## config.mk

```make
export PLATFORM = ihp-sg13g2
export DESIGN_NAME = fetch_sequencer
export DESIGN_NICKNAME = d
export VERILOG_FILES = /design/src/rtl/fetch_sequencer.sv
export SDC_FILE = /design/constraint.sdc
export NUM_CORES = 1
export LEC_CHECK = 0
export BUFFER_PORTS_ARGS = -buffer_cell sg13g2_buf_2
export CORE_UTILIZATION = 55
export DETAILED_ROUTE_END_ITERATION = 10
export HOLD_SLACK_MARGIN = 0.05
export PLACE_DENSITY = 0.82
export SLEW_MARGIN = 10
export SYNTH_ARGS = -nofsm -noshare
export SYNTH_HDL_FRONTEND = slang
export SYNTH_SLANG_ARGS = --single-unit
```

## constraint.sdc

```tcl
create_clock -name clock -period 1.89 [get_ports clock]
set_clock_uncertainty 0.2 [all_clocks]
set_input_delay 0.378 -clock clock [delete_from_list [all_inputs] [get_ports clock]]
set_output_delay 0.378 -clock clock [all_outputs]
set_load 0.05 [all_outputs]
```

## src/rtl/fetch_sequencer.sv

```systemverilog
// Fetch-stage PC sequencer: IDLE/RUN/HALT control, PC redirect on jump or taken
// branch, stall hold, and a saturating count of PC advances.
module fetch_sequencer #(
    parameter int unsigned    PC_W       = 8,
    parameter logic [PC_W-1:0] START_ADDR = '0,
    parameter int unsigned    CNT_W      = 16
) (
    input  logic             clock,
    input  logic             reset,
    input  logic             start,
    input  logic             stall,
    input  logic             halt_req,
    input  logic             jump_ctrl,
    input  logic [PC_W-1:0]  jump_target,
    input  logic             branch_ctrl,
    input  logic             branch_taken,
    input  logic [PC_W-1:0]  branch_offset,
    output logic [PC_W-1:0]  pc,
    output logic             fetch_en,
    output logic             redirect,
    output logic             busy,
    output logic             done,
    output logic [CNT_W-1:0] fetch_count
);

    localparam logic [CNT_W-1:0] CNT_MAX = '1;

    typedef enum logic [1:0] {
        IDLE = 2'd0,
        RUN  = 2'd1,
        HALT = 2'd2
    } state_t;

    state_t           state;
    state_t           state_nxt;
    logic [PC_W-1:0]  pc_nxt;
    logic [CNT_W-1:0] count_nxt;
    logic             redirect_nxt;
    logic             fetch_en_nxt;
    logic             busy_nxt;
    logic             done_nxt;

    // State and every output are registered; reset wins over all inputs.
    always_ff @(posedge clock) begin
        if (reset) begin
            state       <= IDLE;
            pc          <= START_ADDR;
            fetch_count <= '0;
            redirect    <= 1'b0;
            fetch_en    <= 1'b0;
            busy        <= 1'b0;
            done        <= 1'b0;
        end else begin
            state       <= state_nxt;
            pc          <= pc_nxt;
            fetch_count <= count_nxt;
            redirect    <= redirect_nxt;
            fetch_en    <= fetch_en_nxt;
            busy        <= busy_nxt;
            done        <= done_nxt;
        end
    end

    // Next state and next register values; in RUN the first matching rule wins.
    always_comb begin
        state_nxt    = state;
        pc_nxt       = pc;
        count_nxt    = fetch_count;
        redirect_nxt = 1'b0;

        unique case (state)
            IDLE, HALT: begin
                if (start) begin
                    state_nxt = RUN;
                    pc_nxt    = START_ADDR;
                    count_nxt = '0;
                end
            end
            RUN: begin
                if (stall) begin
                    state_nxt = RUN;
                end else if (halt_req) begin
                    state_nxt = HALT;
                end else begin
                    if (jump_ctrl) begin
                        pc_nxt       = jump_target;
                        redirect_nxt = 1'b1;
                    end else if (branch_ctrl && branch_taken) begin
                        pc_nxt       = pc + branch_offset;
                        redirect_nxt = 1'b1;
                    end else begin
                        pc_nxt = pc + PC_W'(1);
                    end
                    if (fetch_count != CNT_MAX) begin
                        count_nxt = fetch_count + CNT_W'(1);
                    end
                end
            end
            default: begin
                state_nxt = IDLE;
                pc_nxt    = START_ADDR;
                count_nxt = '0;
            end
        endcase

        fetch_en_nxt = (state_nxt == RUN);
        busy_nxt     = (state_nxt == RUN);
        done_nxt     = (state_nxt == HALT);
    end

endmodule

```

==> results.toml, run 1 <==
[setup_path]
worstPathArrival_ps = 1600
crit_fanout = 6
worstSetupEndpointType = "flop"
cp-startpoint = "branch_taken"
crit_type = "in2reg"
worstReg2RegStart = "pc[0]"
rr_worst_depth = 8
worstPathRequired_ps = 1770
start_kind = "primary input"
r2r_end = "pc[4]"
r2r_slack_ps = 180
crit_path_end = "pc[4]"

[global_route]
grt_pass1_wl_mm = 11.3
grt_max_degree = 9
grt_pass1_vias = 1924
track_usage_pct = 7.63
antenna_found_initial = 0
overflow = 0

[floorplanning]
coreArea_sq_um = 5950
die_x_microns = 114
die_h_microns = 114
nWellTaps = 0
fp-row-count = 20
num_io_pins = 52
die-area_sq_um = 13100
initial_core_util_pct = 58.1

[synth]
yosysTopAreaCell = "dfrbpq_1"
syn_avg_cell_area_sq_um = 13.9
synth_simple_gate_area_share_pct = 33.1
synth_common_cells = "30 x nor2_1, 27 x dfrbpq_1, 24 x nand2_1, 19 x nand3_1, 16 x a21oi_1"
synth_compound_area_share_pct = 13.6
ys.warnings.count = 1
ys.flop_type = "dfrbpq_1"
post-synth-top-count-cell = "nor2_1"
syn-cell-area_sq_um = 3460
synth_top_area_share_pct = 38.2
synth_comb_area_leader = "simple AND/OR/NAND/NOR gates"
synth_cell_types = 31
ys_seq_elements = 27
syn_inst = 249
synthTopCellsByArea = "dfrbpq_1 38%, nor2_1 6.3%, xnor2_1 5.5%"
synth_mux_area_share_pct = 0.524
yosysSeqAreaShare_pct = 38.2
synth_xor_area_share_pct = 8.39

[clock_tree]
hold_buffers = 0
cts_resized = 0
cts_root_buf = "buf_4"
worstSkewPairLatency_ps = 200
cts_max_level = 2
numCtsBuffers = 5
clk_pin_slew_worst_paths_ps = 50
clockBufferDepth = 2
cts_setup_buffers = 0
cts_tree = "done"
cts_sinks = 27

[status]
status = "complete, no violations"

[cells_and_area]
seq_area_sq_um = 1320
multi_input_area_sq_um = 1930
finalInstanceArea_sq_um = 4170
fillers = 321
diodes = 0
syn_to_final_growth_pct = 20.5
fin_nets = 362
layout-drive-gt1-share_pct = 17.8

[place]
gp_congestion = 0.487
hpwl_mm = 5.52
io_buffer_count = 51
post_dp_cell_area_sq_um = 4090

[drt]
wl_per_cell_microns = 20.5
ant_nets = 0
firstDrtPassIters = 4
drcViolationCount = 0
routed_via_density = 5.59
dr.first_iter.drc_count = 132
num_vias = 1883
wirelength_mm = 6.92

[run]
cap_violations = 0

[power]
power.density_nw_per_um2 = 271
peakVddDrop_mv = 3.11
p_leak_nw = 128

[sta]
fin_tns_setup_ps = 0
period_needed_ps = 1720
worstMarginPinSlew_ps = 313
slew_headroom_pct = 87.5
drv_fanout = 0
fmaxAchievable_mhz = 582
report.final.slew_viol_count = 0
finalCritPeriodShare_pct = 90.9
rsz0062_at_grt = "no"
hold_viol_final = 0
finalSetupViolations = 0

[min_path]
hold_class = "reg2reg"
hold_depth = 2
worst min-delay path by stage:
stage | slack, ps | endpoint | from
after floorplan | 220 | fetch_count[13] | fetch_count[13]
after global placement | 100 | fetch_count[13] | fetch_count[13]
after detailed placement | 100 | fetch_count[13] | fetch_count[13]
after CTS | 120 | fetch_count[13] | fetch_count[13]
after global routing | 150 | fetch_count[13] | fetch_count[13]
final | 110 | fetch_count[13] | fetch_count[13]
worst max-delay path: stages:
cell and delay, ps:
buf_2 70, and3_1 140, a22oi_1 120, o21ai_1 200
and2_1 210, a21o_1 140, nand4_1 140, a21o_1 140
nand4_1 50
placed cells by master (no fill, tap or decap), types with 14 or more instances in the layout:
master	n
buf_2	51
nor2_1	30
dfrbpq_1	27
tiehi	27
nand2_1	24
nand3_1	19
a21oi_1	16
inv_1	16
o21ai_1	15
buf_1	14
kinds of logic (layout without fill, tap and decap cells):
group | Yosys count | count (layout)
buf+inv | 24 | 86
compound gates | 47 | 47
flops | 27 | 27
xor+xnor | 20 | 20
other cells | 1 | 27
mux | 1 | 1
simple gates | 129 | 129
state kept, by name, indices dropped and copies added, names as in the netlist:
signal	flops
fetch_count	16
done	1
state	1
pc	8
redirect	1
power breakdown:
part / total, mW / internal (mW) / switching [mW]
sequential: 0.783 / 0.777 / 0.00599
combinational: 0.122 / 0.0445 / 0.0774
clock: 0.223 / 0.0996 / 0.123
metrics by stage:
| step | hold slack, ps | utilization, % | power [mW] | setup WS, ps | instances |
|---|---|---|---|---|---|
| after floorplan | 218 | - | 0.872 | 186 | 275 |
| after global placement | 96.3 | 68.8 | 0.913 | 59.5 | 331 |
| after detailed placement | 104 | 68.8 | 0.914 | 0.371 | 331 |
| after CTS | 119 | 70.1 | 1.13 | 185 | 337 |
| after global routing | 147 | 70.1 | 1.17 | 14.8 | 337 |
| final | 110 | 70.1 | 1.13 | 172 | 337 |
cell type report:
type                       count  share of cell area [%]
sequential                    27                    31.7
inverter                      15                    1.96
timing repair buffer          65                    13.5
tie                           27                    4.70
clock inverter                 1                   0.131
multi-input combinational    197                    46.2
clock buffer                   5                    1.74
layer usage:
layer   wire length (microns)  part of all wire, %  vias to the layer above  global-route usage, %
Metal5                      0                    0                        -                      0
Metal4                    149                  2.2                        0                      0
Metal3                   3180                   46                       32                   12.5
Metal2                   3590                   52                      827                   18.7
Metal1                      -                    -                     1024                      -
Power figures use the tool's default switching activity.
==> run 2, diff against run 1 <==
==> constraint.sdc (replaced) <==
create_clock -name clock -period 1.89 [get_ports clock]
set_clock_uncertainty 0.2 [all_clocks]
set_input_delay 0.189 -clock clock [delete_from_list [all_inputs] [get_ports clock]]
set_output_delay 0.189 -clock clock [all_outputs]
set_load 0.05 [all_outputs]
==> results.toml, run 2 (synthesis gave the netlist of run 1 again) <==
[setup_path]
crit_type = "reg2reg"
worstSetupEndpointType = "flop"
crit_top_cell = "a21o_1"
worst-path-buf-inv = 0
worstPathArrival_ps = 1600
crit_fanout = 7
start_kind = "flop"
cp_slowest_cell = "dfrbpq_1"
crit_path_cell_trace = "a21o_1 > a22oi_1 > o21ai_1 > and2_1 > a21o_1 > nand4_1 > a21o_1 > nand4_1"
critical-path-max-stage-delay_ps = 260
worstPathRequired_ps = 1770
critPathTopFamily = "compound AO/OA/AOI/OAI gates"

[sta]
drv_fanout = 0
finalSetupViolations = 0
hold_viol_final = 0
fmaxAchievable_mhz = 584
period_needed_ps = 1710
hold_slack_ps = 61.4
finalCritPeriodShare_pct = 90.6
rsz0062_at_grt = "no"
worstMarginPinSlew_ps = 325
slew_headroom_pct = 87.1
fin_tns_setup_ps = 0
report.final.slew_viol_count = 0

[floorplanning]
initial_core_util_pct = 58.1
die_x_microns = 114
die-area_sq_um = 13100
die_h_microns = 114
fp-row-count = 20
coreArea_sq_um = 5950
nWellTaps = 0
num_io_pins = 52

[drt]
dr.first_iter.drc_count = 130
wl_per_cell_microns = 21.0
wl_metal4_microns = 200
ant_nets = 0
wirelength_mm = 7.18
routed_via_density = 5.57
dr_wl_metal3_mm = 3.22
num_vias = 1905
metal2Wirelength_mm = 3.76
firstDrtPassIters = 4
drcViolationCount = 0

[clock_tree]
numCtsBuffers = 5
cts_max_level = 2
clk_pin_slew_worst_paths_ps = 60
cts_sinks = 27
cts_tree = "done"
cts_root_buf = "buf_4"
worstSkewPairLatency_ps = 200
cts_resized = 0
cts_setup_buffers = 0
clockBufferDepth = 2

[cells_and_area]
regMostFlops = "fetch_count"
reg_top3 = "fetch_count (16), pc (8)"
fin_nets = 367
most-common-layout-cells = "51 x buf_2, 30 x nor2_1, 27 x dfrbpq_1, 27 x tiehi, 24 x nand2_1"
fillers = 307
diodes = 0
layout_commonest_cell = "buf_2"
syn_to_final_growth_pct = 23.1
layout-drive-gt1-share_pct = 17.5
largest_reg_flops = 16
final_cells = 342

[min_path]
hold_class = "in2reg"

[global_route]
antenna_found_initial = 0
grt_pass1_wl_mm = 11.5
overflow = 0
grt_pass1_vias = 1951
grt_max_degree = 9
track_usage_pct = 7.84

[power]
power.density_nw_per_um2 = 267
power_mw = 1.14
p_leak_nw = 124
peakVddDrop_mv = 3.04

[place]
io_buffer_count = 51
dp.cells = 330
hpwl_mm = 5.69
gp_congestion = 0.487

[status]
status = "complete, no violations"

[run]
cap_violations = 0
==> run 2: cell count changes in the layout (fill, tap and decap cells not counted), sizes merged <==
cell         change
dlygate4sd3      +6
buf              -1
==> run 2: through the flow <==
stage | utilization [%] | area, sq um | setup WS (ps)
3_5_place_dp | 68.6 | 4080 | 203
4_1_cts | 71.6 | 4260 | 185
3_3_place_gp | 68.6 | 4080 | 245
2_1_floorplan | - | 3650 | 186
6_report | 71.6 | 4260 | 177
5_1_grt | 71.6 | 4260 | 22.8
==> run 2: path summary, 6_finish.rpt <==
check / startpoint / end / slack [ps] / cells past startpoint
max reg2reg: pc[0] / pc[4] / 180 / 8
min reg2reg: fetch_count[13] / fetch_count[13] / 120 / 2
max: pc[0] / pc[4] / 180 / 8
min: jump_target[7] / pc[7] / 60 / 4
==> run 2: routing by layer <==
layer | track usage (%) | share of wire (%)
Metal2 | 19.5 | 52
Metal3 | 12.6 | 45
Metal4 | 0 | 2.8
Metal5 | 0 | 0
==> run 2: power breakdown <==
part           switching, mW  internal (mW)  total (mW)
Combinational         0.0791         0.0501       0.129
Clock                  0.125         0.0997       0.224
Sequential           0.00589          0.777       0.783
Total                  0.210          0.927        1.14
==> run 2: area by class of cell <==
class / instances / area, sq um / area share (%)
Clock buffer: 5 / 72.6 / 1.70
Clock inverter: 1 / 5.44 / 0.128
Inverter: 15 / 81.6 / 1.92
Multi-Input combinational cell: 197 / 1930 / 45.2
Sequential cell: 27 / 1320 / 31.0
Tie cell: 27 / 196 / 4.60
Timing Repair Buffer: 70 / 655 / 15.4
==> run 2: what timing repair did <==
item	CTS	global route
endpoints found under the hold margin	7	0
endpoints found under the setup margin	0	0
hold buffers	6	0
==> run 2: worst reg2reg max path, stage by stage, from the launching register on <==
cell	delay, ps
dfrbpq_1	260
a21o_1	140
a22oi_1	120
o21ai_1	220
and2_1	210
a21o_1	140
nand4_1	140
a21o_1	140
nand4_1	40
==> run 3, diff against run 2 <==
Settings changed: SETUP_SLACK_MARGIN from default to 0.2.
==> results.toml, run 3 (synthesis gave the netlist of run 1 again) <==
[sta]
fin_tns_setup_ps = 0
period_needed_ps = 1650
hold_viol_final = 0
report.final.slew_viol_count = 0
finalSetupViolations = 0
fmaxAchievable_mhz = 606
hold_slack_ps = 60.3
rsz0062_at_grt = "yes"
drv_fanout = 0
worstMarginPinSlew_ps = 312
finalCritPeriodShare_pct = 87.4
slew_headroom_pct = 87.6

[cells_and_area]
diodes = 0
fillers = 318
seq_area_sq_um = 1330
final_util_pct = 73.8
reg_top3 = "fetch_count (16), pc (8)"
syn_to_final_growth_pct = 27.0
multi_input_area_sq_um = 1950
layout_commonest_cell = "buf_2"
most-common-layout-cells = "51 x buf_2, 29 x nor2_1, 28 x buf_1"
largest_reg_flops = 16
layout-drive-gt1-share_pct = 19.6
fin_nets = 380
regMostFlops = "fetch_count"
finalInstanceArea_sq_um = 4390

[clock_tree]
cts_tree = "done"
numCtsBuffers = 5
clk_pin_slew_worst_paths_ps = 50
clockBufferDepth = 2
cts_max_level = 2
worstSkewPairLatency_ps = 200
cts_sinks = 27
cts_root_buf = "buf_4"

[setup_path]
worstSetupEndpointType = "flop"
critPathTopFamily = "compound AO/OA/AOI/OAI gates"
crit_top_cell = "o21ai_1"
crit_cells = 9
r2r_end = "pc[7]"
critical-path-max-stage-delay_ps = 220
worst-path-buf-inv = 1
start_kind = "flop"
rr_worst_depth = 9
crit_path_cell_trace = "a21o_1 > a22oi_1 > o21ai_1 > and3_2 > buf_1 > a21oi_1 > nor2_1 > xnor2_1 > o21ai_1"
cp_slowest_cell = "dfrbpq_2"
r2r_slack_ps = 240
crit_type = "reg2reg"
cp-startpoint = "pc[0]"
worstReg2RegStart = "pc[0]"
crit_fanout = 7
worstPathArrival_ps = 1520
worstPathRequired_ps = 1760
crit_path_end = "pc[7]"

[global_route]
grt_max_degree = 9
antenna_found_initial = 0
overflow = 0
track_usage_pct = 7.68
grt_pass1_wl_mm = 11.3
grt_pass1_vias = 1933

[min_path]
hold_class = "in2reg"
hold_depth = 5

[floorplanning]
num_io_pins = 52
die_h_microns = 114
nWellTaps = 0
die_x_microns = 114
fp-row-count = 20
coreArea_sq_um = 5950
initial_core_util_pct = 58.1
die-area_sq_um = 13100

[drt]
wirelength_mm = 7.32
dr_wl_metal3_mm = 2.94
dr.first_iter.drc_count = 95
firstDrtPassIters = 4
metal2Wirelength_mm = 4.17
drcViolationCount = 0
wl_per_cell_microns = 20.5
wl_metal4_microns = 202
ant_nets = 0
num_vias = 1987
routed_via_density = 5.57

[power]
p_leak_nw = 113
power.density_nw_per_um2 = 264
peakVddDrop_mv = 1.79

[place]
post_dp_cell_area_sq_um = 4080
hpwl_mm = 5.50
gp_congestion = 0.467
io_buffer_count = 51

[run]
cap_violations = 0

[status]
status = "complete, no violations"
-- run 3: metal layers --
| layer | part of all wire [%] | global-route usage (%) | vias to the layer above |
|---|---|---|---|
| Metal1 | - | - | 1073 |
| Metal2 | 57 | 20.6 | 866 |
| Metal3 | 40 | 11.3 | 48 |
| Metal4 | 2.8 | 0 | 0 |
| Metal5 | 0 | 0 | - |
-- run 3: power by group --
group          internal, mW  switching (mW)
clock network         0.111           0.127
registers             0.778         0.00597
logic                0.0545          0.0822
total                 0.944           0.215
-- run 3: how the worst min path moves through the flow --
stage | start | endpoint | slack, ps
global placement | fetch_count[13] | fetch_count[13] | 90
finish | jump_target[0] | pc[0] | 60
global route | jump_target[7] | pc[7] | 60
detailed placement | fetch_count[13] | fetch_count[13] | 100
CTS | jump_target[5] | pc[5] | 50
floorplan | jump_target[6] | pc[6] | 120
-- run 3: area by class of cell --
| class | count | area share [%] |
|---|---|---|
| Timing Repair Buffer | 83 | 17.1 |
| Multi-Input combinational cell | 197 | 44.3 |
| Sequential cell | 27 | 30.3 |
| Clock inverter | 1 | 0.124 |
| Tie cell | 27 | 4.46 |
| Inverter | 15 | 1.86 |
| Clock buffer | 7 | 1.98 |
-- run 3: repair_timing --
action / 4_1_cts / 5_1_grt
endpoints found under the setup margin: 1 / 16
pin swaps: 0 / 6
setup buffers: 0 / 14
gates resized for setup: 1 / 8
hold buffers: 5 / 1
hold endpoints to repair: 6 / 1
cloned: 0 / 0
-- run 3: through the flow --
step | worst slack (ps) | cells | power (mW)
6_report | 239 | 357 | 1.16
5_1_grt | 128 | 357 | 1.19
4_1_cts | 218 | 342 | 1.15
3_5_place_dp | 177 | 329 | 0.913
3_3_place_gp | 224 | 329 | 0.912
2_1_floorplan | 201 | 275 | 0.873
-- run 3: worst min-delay path: cells and delay by family --
kind	cells	cell delay, ps
buf+inv	1	60
simple gates	2	80
compound gates	2	110
